`config.mk`:
```
export PLATFORM = asap7
export DESIGN_NAME = div_iter_2n_by_n
export DESIGN_NICKNAME = d
export VERILOG_FILES = /design/src/rtl/div_iter_2n_by_n_pkg.sv /design/src/rtl/div_iter_2n_by_n_div_step.sv /design/src/rtl/div_iter_2n_by_n.sv
export SDC_FILE = /design/constraint.sdc
export NUM_CORES = 1
export LEC_CHECK = 0
export ABC_AREA = 1
export BUFFER_PORTS_ARGS = -buffer_cell BUFx2_ASAP7_75t_R
export CAP_MARGIN = 20
export CORE_AREA = 1.5 1.5 21.4 21.6
export CORNER = BC
export CTS_CLUSTER_DIAMETER = 10
export DETAILED_ROUTE_END_ITERATION = 7
export DIE_AREA = 0 0 22.9 23.1
export GPL_TIMING_DRIVEN = 0
export PLACE_DENSITY = 0.86
export SLEW_MARGIN = 30
export SYNTH_ARGS = -nofsm -noshare
export SYNTH_HDL_FRONTEND = slang
export SYNTH_SLANG_ARGS = --single-unit
```
`constraint.sdc`:
```
# times in ps, capacitances in fF
create_clock -name clk -period 310 [get_ports clk]
set_clock_uncertainty 10 [all_clocks]
set_input_delay 15.5 -clock clk [delete_from_list [all_inputs] [get_ports clk]]
set_output_delay 15.5 -clock clk [all_outputs]
set_load 0.5 [all_outputs]
```
`src/rtl/div_iter_2n_by_n_pkg.sv`:
```
// Shared types and constants for the iterative 2N-by-N restoring divider.
package div_iter_2n_by_n_pkg;

    localparam int DIV_WIDTH = 32;

    typedef enum logic [1:0] {
        IDLE = 2'd0,
        RUN  = 2'd1,
        DONE = 2'd2
    } div_state_t;

    // One extra bit so the counter can hold N itself without wrapping.
    function automatic int cnt_width(input int n);
        return $clog2(n) + 1;
    endfunction

    localparam int DIV_CNT_W = cnt_width(DIV_WIDTH);

endpackage

```
`src/rtl/div_iter_2n_by_n_div_step.sv`:
```
// One radix-2 restoring step: shift {R,Q} left, try subtracting the divisor, keep or restore.
module div_iter_2n_by_n_div_step
    import div_iter_2n_by_n_pkg::*;
#(
    parameter int N = DIV_WIDTH
) (
    input  logic [N:0]   r,
    input  logic [N-1:0] q,
    input  logic [N-1:0] divisor,
    output logic [N:0]   r_next,
    output logic [N-1:0] q_next
);

    logic [N+1:0] shifted_s;
    logic [N+1:0] trial_s;
    logic         negative_s;

    // Trial subtraction is one bit wider than R so its sign bit flags a borrow.
    always_comb begin
        shifted_s  = {r, q[N-1]};
        trial_s    = shifted_s - {2'b00, divisor};
        negative_s = trial_s[N+1];
        r_next     = {(N+1){1'b0}};
        q_next     = {q[N-2:0], 1'b0};
        if (negative_s) begin
            r_next    = shifted_s[N:0];
            q_next[0] = 1'b0;
        end else begin
            r_next    = trial_s[N:0];
            q_next[0] = 1'b1;
        end
    end

endmodule

```
`src/rtl/div_iter_2n_by_n.sv`:
```
// Iterative unsigned 2N-by-N restoring divider, one quotient bit per clock, valid/ready on both sides.
module div_iter_2n_by_n
    import div_iter_2n_by_n_pkg::*;
#(
    parameter int N = DIV_WIDTH
) (
    input  logic           clk,
    input  logic           reset,
    input  logic           in_valid,
    output logic           in_ready,
    input  logic [2*N-1:0] dividend,
    input  logic [N-1:0]   divisor,
    output logic           out_valid,
    input  logic           out_ready,
    output logic [N-1:0]   quotient,
    output logic [N-1:0]   remainder,
    output logic           div_by_zero,
    output logic           overflow
);

    localparam int CW = cnt_width(N);

    div_state_t    state_r;
    logic [CW-1:0] cnt_r;
    logic [N:0]    rem_r;
    logic [N-1:0]  quo_r;
    logic [N-1:0]  dvs_r;
    logic [N:0]    rem_step_s;
    logic [N-1:0]  quo_step_s;

    div_iter_2n_by_n_div_step #(
        .N (N)
    ) u_div_step (
        .r       (rem_r),
        .q       (quo_r),
        .divisor (dvs_r),
        .r_next  (rem_step_s),
        .q_next  (quo_step_s)
    );

    // Control FSM and datapath registers; all outputs are registered here.
    always_ff @(posedge clk) begin
        if (reset) begin
            state_r     <= IDLE;
            cnt_r       <= {CW{1'b0}};
            rem_r       <= {(N+1){1'b0}};
            quo_r       <= {N{1'b0}};
            dvs_r       <= {N{1'b0}};
            in_ready    <= 1'b1;
            out_valid   <= 1'b0;
            quotient    <= {N{1'b0}};
            remainder   <= {N{1'b0}};
            div_by_zero <= 1'b0;
            overflow    <= 1'b0;
        end else begin
            case (state_r)
                IDLE: begin
                    if (in_valid) begin
                        in_ready <= 1'b0;
                        dvs_r    <= divisor;
                        if (divisor == {N{1'b0}}) begin
                            state_r     <= DONE;
                            out_valid   <= 1'b1;
                            div_by_zero <= 1'b1;
                            overflow    <= 1'b0;
                            quotient    <= {N{1'b1}};
                            remainder   <= dividend[N-1:0];
                        end else if (dividend[2*N-1:N] >= divisor) begin
                            // Upper half already >= divisor: quotient cannot fit in N bits.
                            state_r     <= DONE;
                            out_valid   <= 1'b1;
                            div_by_zero <= 1'b0;
                            overflow    <= 1'b1;
                            quotient    <= {N{1'b1}};
                            remainder   <= {N{1'b0}};
                        end else begin
                            state_r <= RUN;
                            rem_r   <= {1'b0, dividend[2*N-1:N]};
                            quo_r   <= dividend[N-1:0];
                            cnt_r   <= {CW{1'b0}};
                        end
                    end
                end
                RUN: begin
                    rem_r <= rem_step_s;
                    quo_r <= quo_step_s;
                    cnt_r <= cnt_r + CW'(1);
                    if (cnt_r == CW'(N - 1)) begin
                        state_r     <= DONE;
                        out_valid   <= 1'b1;
                        div_by_zero <= 1'b0;
                        overflow    <= 1'b0;
                        quotient    <= quo_step_s;
                        remainder   <= rem_step_s[N-1:0];
                    end
                end
                DONE: begin
                    if (out_ready) begin
                        state_r   <= IDLE;
                        out_valid <= 1'b0;
                        in_ready  <= 1'b1;
                    end
                end
                default: begin
                    state_r   <= IDLE;
                    in_ready  <= 1'b1;
                    out_valid <= 1'b0;
                end
            endcase
        end
    end

endmodule

```
* Yosys cells after proc, flatten, opt, wreduce, memory -nomap -nowiden *
Cells that the tools add are included.

storage, ports and cells
  register bits after elaboration = 173
  output and inout bits = 68

operators by class
  order comparisons = 1
  reduce and logical (&&, ||, !) cells = 9
  add/subtract/negate cells = 2
  bitwise logic cells = 1
  equal/unequal tests = 9
  mux-type cells = 47

operators with widths
  operator               count
  $mux W32               11
  $pmux W32 S2           3
  $mux W33               4
  $pmux W33 S2           1
  $sub A34 B32 Y34       1
  $ge A32 B32 Y1         1
  $logic_not A32 Y1      1
  $mux W6                3
  $mux W1                14
  $pmux W6 S2            1
  $reduce_and A4 Y1      3
  $mux W2                5
  $ne A2 B2 Y1 const B   5
  $add A6 B1 Y6 const B  1
  $eq A6 B5 Y1 const B   1
  $pmux W1 S3            2
  $pmux W2 S3            1
  $reduce_and A3 Y1      2
  $pmux W1 S2            2
  $ne A3 B3 Y1 const B   1
  $eq A2 B1 Y1 const B   1
  $eq A2 B2 Y1 const B   1
  $logic_not A2 Y1       1
  $reduce_and A2 Y1      1
  other kinds (2)        2

* Depth between registers and ports, before layout *
Gate-level depths: netlist of run 1.

  depth in word-level cells = 5
  depth in mapped cells = 15

* By module *
Synthesis of run 1 repeated with hierarchy kept, for this count alone.

unflattened totals
  cells, all modules = 2114
  area, all modules = 232.551 µm²

by module, submodules not included
  module                     cells an instance  instances  area an instance (µm²)
  div_iter_2n_by_n           1479               1          167.889
  div_iter_2n_by_n_div_step  635                1          64.662

* Worst setup path after synthesis of run 1 *
No wires, ideal clock.

  kind = register to register
  start = reg quo_r[31]
  end = reg rem_r[3]
  data required time = 288.8 ps
  setup time = 11.2 ps
  buffers on the path = 1
  arrival time = 299.1 ps
  stages on the path, launching flop included = 16
  period minus slack after synthesis = 320.3 ps
  setup slack = -10.3 ps
  path through = DFFHQNx1 > INVx1 > NOR2x1 > FAx1 > INVx1 > NOR2x1 > OAI21x1 > OAI21x1 > AOI21x1 > OAI21x1 > OAI21x1 > NAND2x2 > BUFx12f > NOR2x2 > OAI21x1 > AOI21x1

between the ends
  cells in the longest elaborated chain, start to end = 3

RTL lines
  item                      line                             RTL
  start: declaration        div_iter_2n_by_n.sv:26           logic [N-1:0] quo_r;
  start signal: assignment  div_iter_2n_by_n.sv:47           quo_r <= {N{1'b0}};
  start signal: assignment  div_iter_2n_by_n.sv:79           quo_r <= dividend[N-1:0];
  start signal: assignment  div_iter_2n_by_n.sv:86           quo_r <= quo_step_s;
  $sub A34 B32 Y34          div_iter_2n_by_n_div_step.sv:21  trial_s = shifted_s - {2'b00, divisor};
  $mux W33                  div_iter_2n_by_n_div_step.sv:25  if (negative_s) begin
  $pmux W33 S2              div_iter_2n_by_n.sv:56           case (state_r)
  end signal: assignment    div_iter_2n_by_n.sv:46           rem_r <= {(N+1){1'b0}};
  end signal: assignment    div_iter_2n_by_n.sv:78           rem_r <= {1'b0, dividend[2*N-1:N]};
  end signal: assignment    div_iter_2n_by_n.sv:85           rem_r <= rem_step_s;
  end: declaration          div_iter_2n_by_n.sv:25           logic [N:0] rem_r;

Every way passes these cells.
A chain may end at the register's enable or synchronous reset.

* Worst setup path in the final report of run 1 *
  start = reg quo_r[31]
  end = reg remainder[22]

between the ends
  cells in the longest elaborated chain, start to end = 4

RTL lines
  item                    line                             RTL
  $sub A34 B32 Y34        div_iter_2n_by_n_div_step.sv:21
  $mux W33                div_iter_2n_by_n_div_step.sv:25
  $mux W32                div_iter_2n_by_n.sv:88           if (cnt_r == CW'(N - 1)) begin
  $pmux W32 S2            div_iter_2n_by_n.sv:56
  end signal: assignment  div_iter_2n_by_n.sv:52           remainder <= {N{1'b0}};
  end signal: assignment  div_iter_2n_by_n.sv:67           remainder <= dividend[N-1:0];
  end signal: assignment  div_iter_2n_by_n.sv:94           remainder <= rem_step_s[N-1:0];
  end: declaration        div_iter_2n_by_n.sv:16           output logic [N-1:0] remainder,

Every way passes these cells. The select of a mux whose other input is x is not followed.

==> results of run 1 <==
## sequential cells by signal (all words and copies together), names as in the netlist
register,count
dvs_r,32
state_r,2
overflow,1
cnt_r,6
rem_r,33
in_ready,1
remainder,32
out_valid,1
div_by_zero,1
quo_r,32
quotient,32
## power groups by stage
stage	clock network (mW)	logic [mW]	registers (mW)
2_1_floorplan	0	3.00	1.37
3_3_place_gp	0	3.41	1.39
3_5_place_dp	0	3.45	1.39
4_1_cts	0.839	3.65	1.36
5_1_grt	0.866	3.87	1.37
6_report	0.843	3.74	1.36
## worst max-delay path, delay by kind of cell (launching register included)
kind / cells / cell delay, ps
adder cells (fa/ha/maj): 1 / 24
flip-flops: 1 / 46
AND/OR/NAND/NOR: 4 / 54
AO/OA/AOI/OAI: 7 / 114
buffers and inverters: 3 / 46
## cell families (layout without fill, tap and decap cells)
group	after synthesis	count (layout)	share of synthesized area, %
DFF	173	173	25.3
adders and majority gates	10	10	0.693
AOI/OAI and AO/OA	538	538	30.2
and+or+nand+nor	553	553	26.0
buffers and inverters	397	917	10.8
xor gates and xnor gates	87	87	7.02
## per-stage QoR
stage | hold WS [ps] | std cells | area (um2) | util [%] | TNS, ps
final | 0.481 | 2426 | 247 | 62.3 | 0
after global routing | 0.678 | 2426 | 247 | 62.3 | -214
after CTS | 0.0157 | 2414 | 246 | 61.9 | -6.64
after detailed placement | 24.5 | 2072 | 216 | 54.5 | -1953
after global placement | 24.0 | 2072 | 216 | 54.5 | -1760
after floorplan | 9.82 | 1758 | 200 | - | -20.5
## worst paths after layout
path	slack (ps)	cells past startpoint	endpoint
hold / removal	0.5	6	dvs_r[16]
setup / recovery	1	15	remainder[22]
setup reg to reg	1	15	remainder[22]
hold reg to reg	31	1	quotient[0]
## repair_timing
item / 4_1_cts / 5_1_grt
setup buffers: 7 / 10
hold endpoints to repair: 172 / 2
gates resized for setup: 1 / 9
hold buffers: 303 / 2
endpoints found under the setup margin: 66 / 68
pin swaps: 3 / 9
## layer usage
layer  wire [um]  global-route usage [%]  vias up
M7            10                   0.202        -
M6             2                  0.0346        6
M5           166                    2.64        5
M4           526                    2.94      161
M3          2560                    24.9      960
M2          1760                    24.3     8790
M1             -                       -     6529
## synthesized netlist by cell type, types with 7 or more instances
master / instances
NOR2x2: 29
INVx1: 307
INVx2: 9
BUFx2: 54
XNOR2x2: 28
OAI21x1: 200
XOR2x2: 55
NOR2x1: 227
NAND2x2: 10
NAND2x1: 161
OA21x2: 11
AOI22x1: 7
MAJx2: 9
AO21x1: 89
AND3x1: 13
DFFHQNx1: 173
AOI21x1: 195
BUFx3: 12
AND2x2: 85
OA211x2: 32
## area by class of cell
type                    instances  area share (%)
well taps                     148            1.74
multi-input cells            1188            51.7
flip-flops and latches        173            20.4
plain buffers                  77            2.96
clock inverters                11           0.943
inverters                     320            5.77
repair buffers                488            14.6
clock buffers                  21            1.86
==> results.yml, run 1 <==
yosys:
  synth_area_leaders: "DFFHQNx1 (25%), OAI21x1 (12%), AOI21x1 (11%)"
  syn_area_per_cell_um2: 0.114
  synthCells: 1758
  ys_ff_latch: 173
  seq_area_frac_synth_pct: 25.3
  yosys_warnings: 1
  synthArstFlopShare_pct: 0
  synth_cell_types: 41
  yosysTopAreaCell: "DFFHQNx1"
  postSynthNetCount: 1859
  synthFlopType: "DFFHQNx1"
  synth_top_area_share_pct: 25.3
  netlist_area_um2: 200
cells_and_area:
  multiInputGateArea_um2: 128
  regArea_um2: 50.5
  areaGrowthSynthToFinish_pct: 23.9
  nNetsFinal: 2366
  diodes: 0
  layout_commonest_cell: "BUFx2"
  drive_gt1_share_pct: 39.2
  nFillCells: 1860
  final_cell_mix: "BUFx2 (524), INVx1 (305), NOR2x1 (226)"
setup_path:
  crit_chain: "INVx2, NOR2x1, FAx1, INVx1, NOR2x1, OAI21x1, OAI21x1, AOI21x1, OAI21x1, OAI21x1, NAND2x2, BUFx12f, NOR2x2, OAI21x1, AOI21x1"
  critPathKind: "register to register"
  max_stage_delay_ps: 46
  crit_top_cell: "OAI21x1"
  startpoint: "quo_r[31]"
  crit_path_start_kind: "register"
  timing.critical_path.required_ps: 363
  arrival_ps: 362
  r2r-start: "quo_r[31]"
  path_max_fanout: 10
  worstSetupEndpointType: "register"
  worst_path_max_delay_cell: "DFFHQNx2"
clocking:
  clk_pin_slew_ps: 18
  root_buffer: "BUFx4"
  clk_latency_ps: 68
  cts_tree: "done"
  cts-htree-levels: 4
  cts_sinks: 173
  cts_buffers: 17
  cts_buffer_depth: 2
floorplan:
  dieArea_um2: 529
  rows: 74
  fp.dieW_um: 22.9
  start_util_pct: 50.3
  die_h_um: 23.1
  core_area_um2: 397
  pin_count: 168
route:
  drt_first_pass_iters: 4
  vias: 16451
  wire_per_inst_um: 2.07
  drtIter0Drc: 230
  drc: 0
  drt_wl_total_um: 5020
  postRouteAntennaNets: 0
  drt-vias-per-instance: 6.78
power:
  p_sw_share_pct: 45.3
  power_frac_seq_pct: 22.9
  pwr-share-clk_pct: 14.2
  p_int_mw: 3.25
  leakagePower_nw: 150
  power.density_nw_per_um2: 24000
  max-vdd-ir-drop_mv: 11.1
  combPwrFrac_pct: 62.9
  total_power_mw: 5.94
  switchingPower_mw: 2.69
timing:
  rsz0062_at_grt: "true"
  slew_viol_final: 0
  setup_viol: 0
  setup_ws_ps: 1.40
  layout_min_cycle_time_ps: 309
  hold_viol: 0
  worst_pin_slew_ps: 69.2
  min_period_over_period_pct: 99.5
  fmax_mhz: 3240
  relSlewSlack_pct: 78.4
grt:
  grt_pass1_wl_um: 7870
  grt_use_total_pct: 11.4
  grt_pass1_vias: 15743
  overflow: 0
  grt_max_degree: 18
place:
  portBuffers: 166
  hpwl_um: 3960
  pre_cts_slack_ps: -34.7
  gp_congestion: 0.605
hold_path:
  hold_path_class: "input port to register"
  min_from: "divisor[16]"
run_status:
  outcome: "finished, final reports clean"
job:
  cap_violations: 0
Power figures use the tool's default switching activity.
==> run 2: changes to the inputs <==
PLACE_DENSITY = 0.83   (was 0.86)
clock period = 370 ps   (was 310 ps; I/O delays follow)
==> run 2 against run 1 <==
Effect of this change:
- wire length fell by 1.3%
- core utilization fell by 0.60 points
- sequential share of layout area rose by 0.16 points
- first-iteration DRC count fell by 13%
- clock power fell by 14%
- design area fell by 0.97%
- via count fell by 1.3%
- combinational power fell by 18%
- sequential power fell by 16%
- non-clock buffer count fell by 14
- largest power group unchanged
==> results.yml, run 2 (synthesized netlist as in run 1, its figures left out) <==
power:
  leakagePower_nw: 148
  total_power_mw: 4.94
  power.density_nw_per_um2: 20200
  max-vdd-ir-drop_mv: 7.11
place:
  gp_congestion: 0.592
  hpwl_um: 3930
  portBuffers: 166
cells_and_area:
  nNetsFinal: 2352
  drive_gt1_share_pct: 38.3
  diodes: 0
  largest_register_ffs: 33
  layout_commonest_cell: "BUFx2"
  final_cell_mix: "BUFx2 (523), INVx1 (307), NOR2x1 (227)"
  max_flop_register: "rem_r"
  areaGrowthSynthToFinish_pct: 22.7
timing:
  rsz0062_at_grt: "false"
  setup_viol: 0
  worst_pin_slew_ps: 87.5
  slew_viol_final: 0
  tns_ps: 0
  hold_viol: 0
  fmax_mhz: 2780
  layout_min_cycle_time_ps: 360
  relSlewSlack_pct: 72.7
  min_period_over_period_pct: 97.2
grt:
  grt_pass1_vias: 15484
  grt_use_total_pct: 11.3
  overflow: 0
  grt_max_degree: 17
  grt_pass1_wl_um: 7790
clocking:
  clk_pin_slew_ps: 14
  cts_buffer_depth: 2
  cts-htree-levels: 4
  cts_tree: "done"
  clk_latency_ps: 67
  cts_sinks: 173
  cts_buffers: 17
  root_buffer: "BUFx4"
floorplan:
  core_area_um2: 397
  rows: 74
  fp.dieW_um: 22.9
  start_util_pct: 50.3
  pin_count: 168
  dieArea_um2: 529
  die_h_um: 23.1
route:
  wire_per_inst_um: 2.06
  drt_wl_total_um: 4960
  drt_first_pass_iters: 4
  postRouteAntennaNets: 0
  drtIter0Drc: 201
  drt-vias-per-instance: 6.74
  drc: 0
  vias: 16239
setup_path:
  crit_path_start_kind: "register"
  arrival_ps: 412
  crit_chain: "INVx1, NOR2x1, FAx1, INVx1, NOR2x1, OAI21x1, OAI21x1, AOI21x1, OAI21x1, OAI21x1, NAND2x2, BUFx12f, NOR2x2, OAI21x1, AOI21x1, BUFx2"
  timing.critical_path.required_ps: 423
  crit_top_cell: "OAI21x1"
  path_max_fanout: 10
  rrSetupSlack_ps: 10
  max_stage_delay_ps: 53
  worst_path_max_delay_cell: "DFFHQNx2"
  worstSetupEndpointType: "register"
  critPathKind: "register to register"
hold_path:
  hold_path_class: "input port to register"
job:
  cap_violations: 0
run_status:
  outcome: "finished, final reports clean"
run 2: changes by cell type in the layout (fill, tap and decap cells not counted), sizes merged:
cell     before  now
CKINVDC       5    1
BUF         586  575
run 2: repair_timing:
action | CTS | global route
endpoints found under the setup margin | 0 | 22
resized for setup | 0 | 2
setup buffers | 0 | 7
hold endpoints to repair | 172 | 1
hold buffers | 300 | 1
run 2: final timing paths:
check                from            to  cells after the start
min reg2reg   quotient[0]   quotient[0]                      1
max             quo_r[31]  remainder[6]                     16
min          dividend[34]      rem_r[2]                      6
max reg2reg     quo_r[31]  remainder[6]                     16
run 2: stage by stage:
step	setup slack, ps	util [%]	hold slack (ps)	instances	cell area (um2)
2_1_floorplan	49.7	-	12.8	1758	200
3_3_place_gp	16.9	54.4	26.9	2072	216
3_5_place_dp	10.2	54.4	27.2	2072	216
4_1_cts	0.152	61.5	0.256	2403	244
5_1_grt	2.15	61.7	0.871	2411	245
6_report	10.4	61.7	2.00	2411	245
run 2: layout make-up:
class | instances | area (um2)
fill | 1923 | 152
multi-input combinational | 1188 | 128
sequential | 173 | 50.5
timing repair buffer | 474 | 34.7
inverter | 320 | 14.3
buffer | 77 | 7.32
clock buffer | 24 | 5.38
tap | 148 | 4.32
clock inverter | 7 | 0.933
run 2: worst max-delay path: cells and delay by family, from the launching register on:
| family | cells | cell delay [ps] |
|---|---|---|
| buffers and inverters | 4 | 72 |
| AOI/OAI and AO/OA | 7 | 121 |
| adders and majority gates | 1 | 29 |
| and+or+nand+nor | 4 | 58 |
| DFF | 1 | 53 |
run 2: where the power goes:
group	total, mW	switching (mW)	internal [mW]
clock network	0.727	0.300	0.428
logic	3.08	1.76	1.31
registers	1.14	0.145	0.996
total	4.94	2.21	2.73
run 2: metal layers:
| metal | global-route usage (%) | up-vias | part of all wire (%) | routed length (um) |
|---|---|---|---|---|
| M1 | - | 6502 | - | - |
| M2 | 24.8 | 8604 | 36 | 1770 |
| M3 | 24.5 | 979 | 51 | 2520 |
| M4 | 2.32 | 138 | 10 | 496 |
| M5 | 2.61 | 10 | 3.2 | 161 |
| M6 | 0.0231 | 6 | 0.061 | 3 |
| M7 | 0.234 | - | 0.16 | 8 |
